`config.mk`:
```
export PLATFORM = asap7
export DESIGN_NAME = word_combiner
export DESIGN_NICKNAME = d
export VERILOG_FILES = /design/src/rtl/word_combiner.sv
export SDC_FILE = /design/constraint.sdc
export NUM_CORES = 1
export LEC_CHECK = 0
export BUFFER_PORTS_ARGS = -buffer_cell BUFx2_ASAP7_75t_R
export CORE_MARGIN = 2
export CORE_UTILIZATION = 64
export CORNER = WC
export CTS_BUF_LIST = BUFx4_ASAP7_75t_R BUFx8_ASAP7_75t_R
export DETAILED_ROUTE_END_ITERATION = 10
export GPL_TIMING_DRIVEN = 1
export PLACE_DENSITY = 0.89
export SKIP_CTS_REPAIR_TIMING = 1
export SLEW_MARGIN = 40
export SYNTH_ARGS = -nofsm -noshare
export SYNTH_HDL_FRONTEND = slang
export SYNTH_SLANG_ARGS = --single-unit
```
`constraint.sdc`:
```
# times in ps, capacitances in fF
create_clock -name clk -period 2440 [get_ports clk]
set_input_delay 244 -clock clk [delete_from_list [all_inputs] [get_ports clk]]
set_output_delay 244 -clock clk [all_outputs]
set_load 1 [all_outputs]
```
`src/rtl/word_combiner.sv`:
```
// Purpose: rebuilds one OUT_WIDTH word from NUM_WORDS narrow words, word 0 in the LSBs.
// Latency: m_valid rises the cycle after the final-word handshake; full throughput.
// Backpressure: s_ready drops only on the final word while the output is held.
module word_combiner #(
    parameter int OUT_WIDTH  = 131,
    parameter int WORD_WIDTH = 32
) (
    input  logic                  clk,
    input  logic                  rst,
    input  logic                  s_valid,
    output logic                  s_ready,
    input  logic [WORD_WIDTH-1:0] s_data,
    input  logic                  s_last,
    output logic                  m_valid,
    input  logic                  m_ready,
    output logic [OUT_WIDTH-1:0]  m_data,
    output logic                  err_frame
);

    localparam int NUM_WORDS = (OUT_WIDTH + WORD_WIDTH - 1) / WORD_WIDTH;
    localparam int TAIL_BITS = OUT_WIDTH - (NUM_WORDS - 1) * WORD_WIDTH;
    localparam int STAGE_W   = (NUM_WORDS - 1) * WORD_WIDTH;
    localparam int CNT_W     = (NUM_WORDS > 1) ? $clog2(NUM_WORDS) : 1;
    localparam logic [CNT_W-1:0] LAST_IDX = CNT_W'(NUM_WORDS - 1);

    logic [CNT_W-1:0]     cnt_q, cnt_d;
    logic [STAGE_W-1:0]   stage_q, stage_d;
    logic [OUT_WIDTH-1:0] m_data_q, m_data_d;
    logic                 m_valid_q, m_valid_d;
    logic                 err_q, err_d;

    logic at_last;
    logic s_hs;
    logic final_hs;
    logic early_last;

    // The staging buffer never waits on the output; only the final word
    // needs the output register to be free (or freeing this cycle).
    assign at_last    = (cnt_q == LAST_IDX);
    assign s_ready    = !at_last || !m_valid_q || m_ready;
    assign s_hs       = s_valid && s_ready;
    assign final_hs   = s_hs && at_last;
    assign early_last = s_hs && !at_last && s_last;

    // Next-state: counter, staging slot write, output load/drain, error pulse.
    always_comb begin
        cnt_d     = cnt_q;
        stage_d   = stage_q;
        m_data_d  = m_data_q;
        m_valid_d = m_valid_q;
        err_d     = 1'b0;

        if (s_hs) begin
            if (at_last || s_last) begin
                // Final word completes a group; an early last drops the partial group.
                cnt_d = '0;
            end else begin
                cnt_d = cnt_q + CNT_W'(1);
                for (int k = 0; k < NUM_WORDS - 1; k++) begin
                    if (cnt_q == CNT_W'(k)) begin
                        stage_d[k*WORD_WIDTH +: WORD_WIDTH] = s_data;
                    end
                end
            end
        end

        if (final_hs) begin
            m_data_d  = {s_data[TAIL_BITS-1:0], stage_q};
            m_valid_d = 1'b1;
        end else if (m_ready) begin
            m_valid_d = 1'b0;
        end

        // Missing last on the final word still produces output but is flagged.
        err_d = early_last || (final_hs && !s_last);
    end

    // State registers; reset discards any partial group and pending output.
    always_ff @(posedge clk or posedge rst) begin
        if (rst) begin
            cnt_q     <= '0;
            stage_q   <= '0;
            m_data_q  <= '0;
            m_valid_q <= 1'b0;
            err_q     <= 1'b0;
        end else begin
            cnt_q     <= cnt_d;
            stage_q   <= stage_d;
            m_data_q  <= m_data_d;
            m_valid_q <= m_valid_d;
            err_q     <= err_d;
        end
    end

    assign m_valid   = m_valid_q;
    assign m_data    = m_data_q;
    assign err_frame = err_q;

endmodule

```
==> qor.yml, run 1 <==
vdd_ir_drop_max_uv: 1410
clockRootBuffer: "BUFx4"
final_area_um2: 201
grt_pass1_wl_um: 5060
critPathMaxFanout: 8
finalSetupViolCount: 0
tightest_slew_ps: 170
clk_pin_slew_ps: 23
relSlewSlack_pct: 46.9
hold_slack_ps: 96.2
first_pass_iters: 4
syn_to_final_growth_pct: 22.1
rsz0062_at_grt: "no"
nNetsFinal: 1486
hold_viol: 0
crit_arrival_ps: 462
clock-sinks: 264
drc_errors: 0
yosysWarnings: 1
worst_slack_ps: 1734
die_y_um: 20.0
fp.dieW_um: 20.0
cts_max_level: 1
wl_per_cell_um: 2.02
die-area_um2: 402
post_drt_via_cell_ratio: 6.58
power_density_nw_per_um2: 2020
maxSlewViolCount: 0
diodes: 0
leakage_nw: 1920
run_status: "completed"
cp_num_buf_inv: 2
crit_family: "flip-flops"
crit_chain: "INVx1 -> OR3x1 -> OR2x2 -> BUFx2"
ant_nets: 0
start_util_pct: 65.8
drive_gt1_share_pct: 36.2
core_um2: 250
dpl_cell_area_um2: 191
tns_ps: 0
dp_hpwl_um: 2300
swShare_pct: 27.7
first_global_vias: 9592
p_int_uw: 293
cts_tree: "built"
io_pins: 171
netlist_instances: 1004
drtIter0Drc: 221
dp_slack_ps: 1674
fin_cells: 1589
place_congestion: 0.542
max_stage_delay_ps: 123
vias: 10500
synth_cell_types: 23
critPathLaunchType: "flop"
crit_slowest_cell: "DFFASRHQNx1"
place_inst: 1524
rows: 58
maxCapViolCount: 0
grt.total_usage_pct: 9.35
min_period_over_period_pct: 28.9
clock.fmax_ghz: 1.42
final_cell_mix: "DFFASRHQNx1 (264), TIEHIx1 (264), OA21x2 (259)"
routed_wl_um: 3200
hold_path.class: "reg -> reg"
path_class: "reg -> out"
final_util_pct: 80.4
power_frac_seq_pct: 47.9
endpoint_kind: "output pin"
grt_max_degree: 81
numCtsBuffers: 31
syn_avg_cell_area_um2: 0.164
min_period_ps: 706
cp_data_required_time_ps: 2196
syn_area_um2: 165
power.switching_uw: 113
ctsLongestPathBuffers: 3
total_power_uw: 407
finClkSkew_ps: 15.6
synth-seq-cells: 264
ys_seq_area_share_pct: 60.7
clkLatencyLatePin_ps: 151
grt_overflow_total: 0
p_comb_share_pct: 31.9
clockPowerShare_pct: 20.2
port_buffers: 170
-- state kept, by name (all words and copies together), names as in the netlist --
name,count
err_frame,1
m_valid,1
stage_q,128
cnt_q,3
m_data,131
-- worst register-to-register path, stage delays in order (launching register included) --
cell,delay [ps]
DFFASRHQNx1,113
INVx1,53
AND5x1,73
BUFx6f,45
BUFx16f,47
BUFx16f,44
BUFx6f,71
BUFx3,65
BUFx12,60
OA21x2,38
-- cell type report --
type	count	area, um2
Multi-Input combinational cell	542	51.5
Tie cell	264	11.5
Clock buffer	51	7.90
Sequential cell	264	100
Fill cell	1053	49.0
Timing Repair Buffer	207	20.3
Inverter	139	6.15
Tap cell	116	3.38
Clock inverter	6	0.365
-- logic make-up (layout without fill, tap and decap cells) --
| kind of cell | Yosys count | in the layout | synth area share (%) |
|---|---|---|---|
| other | 1 | 264 | 0.0265 |
| and+or+nand+nor | 275 | 275 | 14.7 |
| DFF | 264 | 264 | 60.7 |
| buffers and inverters | 197 | 403 | 8.00 |
| xor gates and xnor gates | 1 | 1 | 0.0973 |
| AOI/OAI and AO/OA | 266 | 266 | 16.4 |
-- Yosys cell counts --
library cell    n  share of area, %
DFFASRHQNx1   264                61
OR5x1           3              0.21
INVx2           1             0.035
AND5x1          2              0.14
XNOR2x2         1             0.097
BUFx4f          3              0.21
AOI21x1         1             0.071
INVx1         138               3.7
AND4x1          2              0.12
OA211x2         1             0.071
NOR2x1          1             0.053
TIEHIx1         1             0.027
OR4x1           2              0.12
OA21x2        259                16
BUFx12f         1              0.16
AND2x2          1             0.053
BUFx6f         31               2.7
OR2x2           5              0.27
BUFx2           4              0.18
AO21x1          5              0.27
OR3x1           1             0.053
NAND2x1       258                14
BUFx3          19               1.0
-- power groups by stage --
stage	logic [mW]	registers [mW]	clock network [mW]
final	0.130	0.195	0.0824
after global routing	0.138	0.197	0.0863
after CTS	0.131	0.195	0.0827
after detailed placement	0.130	0.197	0
after global placement	0.126	0.196	0
after floorplan	0.0907	0.196	0
-- worst paths after layout --
path,start,end,cells after the start,slack (ps)
worst max register to register,cnt_q[2]$_DFFE_PP0P_,m_data[73]$_DFFE_PP0P_,9,1796
worst max-delay path,cnt_q[0]$_DFFE_PP0P_,s_ready,4,1734
worst min-delay path,stage_q[110]$_DFFE_PP0P_,m_data[110]$_DFFE_PP0P_,2,96
min in group asynchronous,rst,m_data[101]$_DFFE_PP0P_,2,107
max in group asynchronous,rst,stage_q[15]$_DFFE_PP0P_,7,2032
worst min register to register,stage_q[110]$_DFFE_PP0P_,m_data[110]$_DFFE_PP0P_,2,96
-- metal layers --
metal	GRT usage [%]	routed length, um	vias up
M7	0	0	-
M6	0	0	0
M5	2.34	116	0
M4	3.81	477	127
M3	18.9	1600	822
M2	20.9	1010	5758
M1	-	-	3753
(Power assumes the default switching activity.)
==> run 2: changes to the inputs <==
- ABC_AREA: unset -> 1
- CORE_UTILIZATION: 64 -> 55
- PLACE_DENSITY: 0.89 -> 0.8
- clock period: 2440 -> 623 ps (I/O delays scaled with it)
==> qor.yml, run 2 <==
run_status: "completed"  # unchanged
cts_tree: "built"  # unchanged
worst_slack_ps: 118  # was 1734 ps
critPathLaunchType: "flop"  # unchanged
endpoint_kind: "flop"  # was output pin
wl_per_cell_um: 2.14  # was 2.02 um
tns_ps: 0  # unchanged
final_common_cell: "INVx1"
rows: 71  # was 58
io_pins: 171  # unchanged
clock.fmax_ghz: 1.98
power_frac_seq_pct: 39.9  # was 47.9%
crit_arrival_ps: 611  # was 462 ps
relSlewSlack_pct: 41.6  # was 46.9%
syn_avg_cell_area_um2: 0.143  # was 0.164 um2
start_util_pct: 56.3  # was 65.8%
yosys.area.top_type: "DFFASRHQNx1"  # unchanged
maxCapViolCount: 0  # unchanged
clk_pin_slew_ps: 22  # was 23 ps
vias: 13900  # was 10500
wl_m2_um: 1460  # was 1010 um
synth_compound_area_share_pct: 16.7  # was 16.4%
synthXorXnorAreaFrac_pct: 0.0762  # was 0.0973%
routed.top_layer: "M5"  # unchanged
first_global_vias: 12600  # was 9592
synth_area_leaders: "DFFASRHQNx1 (48%), OAI21x1 (15%), NAND2x1 (13%)"  # was DFFASRHQNx1 (61%), OA21x2 (16%), NAND2x1 (14%)
dp_slack_ps: 134  # was 1674 ps
ant_nets: 0  # unchanged
ys_dominant_reg_cell: "DFFASRHQNx1"  # unchanged
cts_max_level: 2  # was 1
yosys.area_share.simple_pct: 24.3  # was 14.7%
num-fill-cells: 1887  # was 1053
netlist_instances: 1473  # was 1004
path_class: "reg -> reg"  # was reg -> out
nNetsFinal: 2008  # was 1486
crit_chain: "INVx2 -> NAND2x2 -> OAI21x1 -> BUFx5 -> BUFx16f -> BUFx16f -> OAI21x1 -> NAND2x2"  # was INVx1 -> OR3x1 -> OR2x2 -> BUFx2
multi_input_area_um2: 86.3  # was 51.5 um2
synth_top_area_share_pct: 47.6  # was 60.7%
synth_cell_types: 23  # unchanged
drive_gt1_share_pct: 22.2  # was 36.2%
p_comb_share_pct: 40.5  # was 31.9%
numCtsBuffers: 34  # was 31
post_drt_via_cell_ratio: 6.52  # was 6.58
port_buffers: 170  # unchanged
place_congestion: 0.558  # was 0.542
largest_reg_flops: 131  # unchanged
seq_area_um2: 100  # unchanged
yosysWarnings: 1  # unchanged
crit_slowest_cell: "DFFASRHQNx1"  # unchanged
clock-sinks: 264  # unchanged
min_period_ps: 505
leakage_nw: 2260  # was 1920 nW
clockRootBuffer: "BUFx4"  # unchanged
maxSlewViolCount: 0  # unchanged
crit_family: "buffers and inverters"  # was flip-flops
ys_seq_area_share_pct: 47.6  # was 60.7%
drtIter0Drc: 316  # was 221
wl_m3_um: 2420  # was 1600 um
first_pass_iters: 4  # unchanged
die_y_um: 23.6  # was 20.0 um
p_int_mw: 1.04  # was 293 uW
drc_errors: 0  # unchanged
grt_max_degree: 84  # was 81
synth_comb_area_leader: "simple AND/OR/NAND/NOR gates"  # was compound AO/OA/AOI/OAI gates
yosysMostFrequentCell: "INVx1"  # was DFFASRHQNx1
power.switching_uw: 612  # was 113 uW
hold_viol: 0  # unchanged
vdd_ir_drop_max_uv: 1750  # was 1410 uV
synth.top_cells.by_count: "INVx1 (331), NAND2x1 (316), DFFASRHQNx1 (264)"  # was DFFASRHQNx1 (264), OA21x2 (259), NAND2x1 (258)
cp_num_buf_inv: 4  # was 2
hold_path.class: "in -> reg"  # was reg -> reg
grt_overflow_total: 0  # unchanged
diodes: 0  # unchanged
rsz0062_at_grt: "no"  # unchanged
hold_slack_ps: 14.9  # was 96.2 ps
grt.total_usage_pct: 9.59  # was 9.35%
swShare_pct: 36.9  # was 27.7%
synth_fa_ha_area_share_pct: 0  # unchanged
syn_area_um2: 210  # was 165 um2
routed_wl_um: 4560  # was 3200 um
synthArstFlopShare_pct: 100  # unchanged
grt_pass1_wl_um: 6890  # was 5060 um
max_stage_delay_ps: 145  # was 123 ps
clkLatencyLatePin_ps: 142  # was 151 ps
ctsLongestPathBuffers: 3  # unchanged
finClkSkew_ps: 11.1  # was 15.6 ps
finalSetupViolCount: 0  # unchanged
r2r_setup_slack_ps: 118  # was 1796 ps
final_cell_mix: "INVx1 (330), NAND2x1 (316), DFFASRHQNx1 (264), TIEHIx1 (264), OAI21x1 (262)"  # was DFFASRHQNx1 (264), TIEHIx1 (264), OA21x2 (259)
core_um2: 374  # was 250 um2
cp_data_required_time_ps: 730  # was 2196 ps
wl_m4_um: 545  # was 477 um
fp.dieW_um: 23.6  # was 20.0 um
min_period_over_period_pct: 81.0
critPathMaxFanout: 22  # was 8
power_density_nw_per_um2: 6560  # was 2020 nW/um2
syn_to_final_growth_pct: 20.0  # was 22.1%
clockPowerShare_pct: 19.6  # was 20.2%
dp_hpwl_um: 3150  # was 2300 um
synth-seq-cells: 264  # unchanged
tightest_slew_ps: 187  # was 170 ps
die-area_um2: 555  # was 402 um2
-- run 2: cell count changes in the layout (fill, tap and decap cells not counted), sizes merged, moves of 4 or more --
cell | previous run | this run
INV | 145 | 336
OA21 | 259 | 0
OR2 | 5 | 0
NOR2 | 1 | 5
OAI21 | 0 | 262
AO21 | 5 | 1
NAND3 | 0 | 64
BUF | 258 | 349
AOI21 | 1 | 35
NAND2 | 258 | 398
-- run 2: path summary, 6_finish.rpt --
kind / start / endpoint / cells after the start
max in group asynchronous: rst / m_data[123]$_DFFE_PP0P_ / 8
min reg2reg: m_data[80]$_DFFE_PP0P_ / m_data[80]$_DFFE_PP0P_ / 3
min: s_last / err_frame$_DFF_PP0_ / 5
max reg2reg: cnt_q[2]$_DFFE_PP0P_ / m_data[20]$_DFFE_PP0P_ / 8
max: cnt_q[2]$_DFFE_PP0P_ / m_data[20]$_DFFE_PP0P_ / 8
min in group asynchronous: rst / m_data[31]$_DFFE_PP0P_ / 5
-- run 2: cells by family (layout without fill, tap and decap cells) --
logic type,after synthesis,count (layout)
AND/OR/NAND/NOR,475,475
flip-flops,264,264
buffers and inverters,432,685
XOR/XNOR,1,1
AO/OA/AOI/OAI,300,300
other,1,264
-- run 2: worst min-delay path: cells and delay by family --
kind / cells / cell delay [ps]
buf+inv: 3 / 81
simple gates: 2 / 36
-- run 2: power groups by stage --
| stage | Combinational [mW] | Clock, mW | Sequential (mW) |
|---|---|---|---|
| final | 0.671 | 0.326 | 0.660 |
| after global routing | 0.718 | 0.342 | 0.669 |
| after CTS | 0.665 | 0.327 | 0.661 |
| after detailed placement | 0.662 | 0 | 0.669 |
| after global placement | 0.648 | 0 | 0.666 |
| after floorplan | 0.508 | 0 | 0.660 |
-- run 2: area by class of cell --
class                      instances  area share [%]
sequential                       264            39.6
multi-input combinational        776            34.2
timing repair buffer             297            10.9
inverter                         334            5.88
tie                              264            4.57
clock buffer                      52            3.14
tap                              142            1.64
clock inverter                     2          0.0520
-- run 2: through the flow --
stage          utilization, %  cells  instance area, um2  total power [mW]
6_report                 67.6   2131                 253              1.66
5_1_grt                  67.6   2131                 253              1.73
4_1_cts                  64.8   2038                 242              1.65
3_5_place_dp             62.6   1984                 234              1.33
3_3_place_gp             62.1   1978                 232              1.31
2_1_floorplan               -   1736                 222              1.17
-- run 2: layer usage --
layer,global-route usage (%),vias up
M6,0,0
M2,20.8,7767
M3,20.3,876
M4,3.08,141
M1,-,5107
M5,2.67,0
M7,0,-
==> run 3: changes to the inputs <==
- clock period: 623 -> 440 ps (I/O delays scaled with it)
==> qor.yml, run 3 (synthesis gave the netlist of run 2 again) <==
r2r_setup_slack_ps: 3  # was 118 ps
final_area_um2: 253  # about the same
wl_per_cell_um: 2.11  # was 2.14 um
power_density_nw_per_um2: 9280  # was 6560 nW/um2
run_status: "finished, violations left"  # was completed
critPathLaunchType: "flop"  # unchanged
dp_slack_ps: 16.7  # was 134 ps
diodes: 0  # unchanged
crit_arrival_ps: 417  # was 611 ps
hold_viol: 0  # unchanged
vias: 13900  # about the same
port_buffers: 170  # unchanged
path_class: "reg -> out"  # was reg -> reg
min_period_ps: 461
critPathMaxFanout: 5  # was 22
hold_slack_ps: 4.75  # was 14.9 ps
top_usage_layer: "M2"  # unchanged
numCtsBuffers: 34  # unchanged
clockRootBuffer: "BUFx4"  # unchanged
place_congestion: 0.563  # was 0.558
cts_tree: "built"  # unchanged
tightest_slew_ps: 173  # was 187 ps
routed_wl_um: 4570  # was 4560 um
largest_reg_flops: 131  # unchanged
rsz0062_at_grt: "yes"  # was no
die-area_um2: 555  # unchanged
cp_num_buf_inv: 2  # was 4
final_cell_mix: "INVx1 (330), NAND2x1 (315), BUFx2 (271)"  # was INVx1 (330), NAND2x1 (316), DFFASRHQNx1 (264), TIEHIx1 (264), OAI21x1 (262)
grt.total_usage_pct: 9.53  # was 9.59%
worst_slack_ps: -21.2  # was 118 ps
ant_nets: 0  # unchanged
final_util_pct: 67.7  # was 67.6%
vdd_ir_drop_max_uv: 2660  # was 1750 uV
syn_to_final_growth_pct: 20.3  # was 20.0%
hold_path.class: "in -> reg"  # unchanged
crit_family: "flip-flops"  # was buffers and inverters
io_pins: 171  # unchanged
crit_chain: "NAND2x2 -> NOR2x2 -> BUFx6f -> NAND2x2 -> BUFx3"  # was INVx2 -> NAND2x2 -> OAI21x1 -> BUFx5 -> BUFx16f -> BUFx16f -> OAI21x1 -> NAND2x2
gr-usage-m2_pct: 20.7  # was 20.8%
core_um2: 374  # unchanged
rows: 71  # unchanged
finClkSkew_ps: 10.2  # was 11.1 ps
clock-sinks: 264  # unchanged
fp.dieW_um: 23.6  # unchanged
nNetsFinal: 2040  # was 2008
final_common_cell: "INVx1"  # unchanged
wl_m3_um: 2430  # was 2420 um
cp_data_required_time_ps: 396  # was 730 ps
maxSlewViolCount: 0  # unchanged
clkLatencyLatePin_ps: 137  # was 142 ps
grt_overflow_total: 0  # unchanged
clock.fmax_ghz: 2.17
grt_pass1_wl_um: 6900  # was 6890 um
m3_usage_pct: 19.9  # was 20.3%
ctsLongestPathBuffers: 3  # unchanged
finalSetupViolCount: 1  # was 0
drive_gt1_share_pct: 23.5  # was 22.2%
min_period_over_period_pct: 105
dpl_cell_area_um2: 236  # was 234 um2
leakage_nw: 2250  # was 2260 nW
start_util_pct: 56.3  # unchanged
first_global_vias: 12600  # about the same
cts_max_level: 2  # unchanged
total_power_mw: 2.35  # was 1.66 mW
post_drt_via_cell_ratio: 6.40  # was 6.52
grtUsagem4_pct: 3.56  # was 3.08%
dp_hpwl_um: 3250  # was 3150 um
drtIter0Drc: 360  # was 316
wl_m2_um: 1430  # was 1460 um
max_stage_delay_ps: 127  # was 145 ps
die_y_um: 23.6  # unchanged
crit_slowest_cell: "DFFASRHQNx1"  # unchanged
violations: "negative setup slack"
clk_pin_slew_ps: 22  # about the same
grt_max_degree: 68  # was 84
drc_errors: 0  # unchanged
wl_m4_um: 552  # was 545 um
path_common_cell: "NAND2x2"
first_pass_iters: 4  # unchanged
endpoint_kind: "output pin"  # was flop
maxCapViolCount: 0  # unchanged
relSlewSlack_pct: 46.0  # was 41.6%
==> run 3: cell count changes in the layout (fill, tap and decap cells not counted), moves of 2 or more <==
| cell | previous run | this run |
|---|---|---|
| BUFx2 | 249 | 271 |
| BUFx6f | 10 | 22 |
| BUFx16f | 10 | 0 |
| BUFx3 | 7 | 15 |
| BUFx10 | 2 | 7 |
| BUFx12f | 5 | 3 |
| BUFx24 | 2 | 0 |
| BUFx4f | 0 | 2 |
| BUFx5 | 3 | 5 |
==> run 3: final timing paths <==
check / start / end / cells past startpoint
setup / recovery: cnt_q[0]$_DFFE_PP0P_ / s_ready / 5
hold / removal: s_data[25] / stage_q[89]$_DFFE_PP0P_ / 5
setup reg to reg: cnt_q[1]$_DFFE_PP0P_ / m_data[1]$_DFFE_PP0P_ / 7
hold reg to reg: m_data[117]$_DFFE_PP0P_ / m_data[117]$_DFFE_PP0P_ / 3
max in group asynchronous: rst / m_data[81]$_DFFE_PP0P_ / 7
min in group asynchronous: rst / stage_q[60]$_DFFE_PP0P_ / 6
==> run 3: per-layer routing <==
layer | up-vias | part of all wire, %
M3 | 902 | 53
M4 | 134 | 12
M6 | 0 | 0
M5 | 0 | 3.3
M7 | - | 0
M1 | 5173 | -
M2 | 7655 | 31
==> run 3: worst register-to-register path: cells and delay by family, from the launching register on <==
kind	cells	stage delay, ps
AO/OA/AOI/OAI	1	43
buffers and inverters	3	162
flip-flops	1	119
AND/OR/NAND/NOR	3	77
==> run 3: through the flow <==
step / std cells / TNS (ps)
floorplan: 1736 / 0
finish: 2165 / -21.2
detailed placement: 2010 / 0
CTS: 2066 / -37.9
global placement: 2010 / 0
global route: 2165 / -160
==> run 3: report_power, final <==
group	switching [mW]	internal, mW	total, mW
clock	0.192	0.273	0.465
sequential	0.0846	0.849	0.934
combinational	0.589	0.359	0.950
==> run 3: layout make-up <==
class | instances | area (um2)
clock inverters | 1 | 0.0875
repair buffers | 329 | 27.8
inverters | 334 | 14.8
multi-input cells | 776 | 86.4
flip-flops and latches | 264 | 100
well taps | 142 | 4.14
tie cells | 264 | 11.5
fillers | 1936 | 121
clock buffers | 55 | 8.16
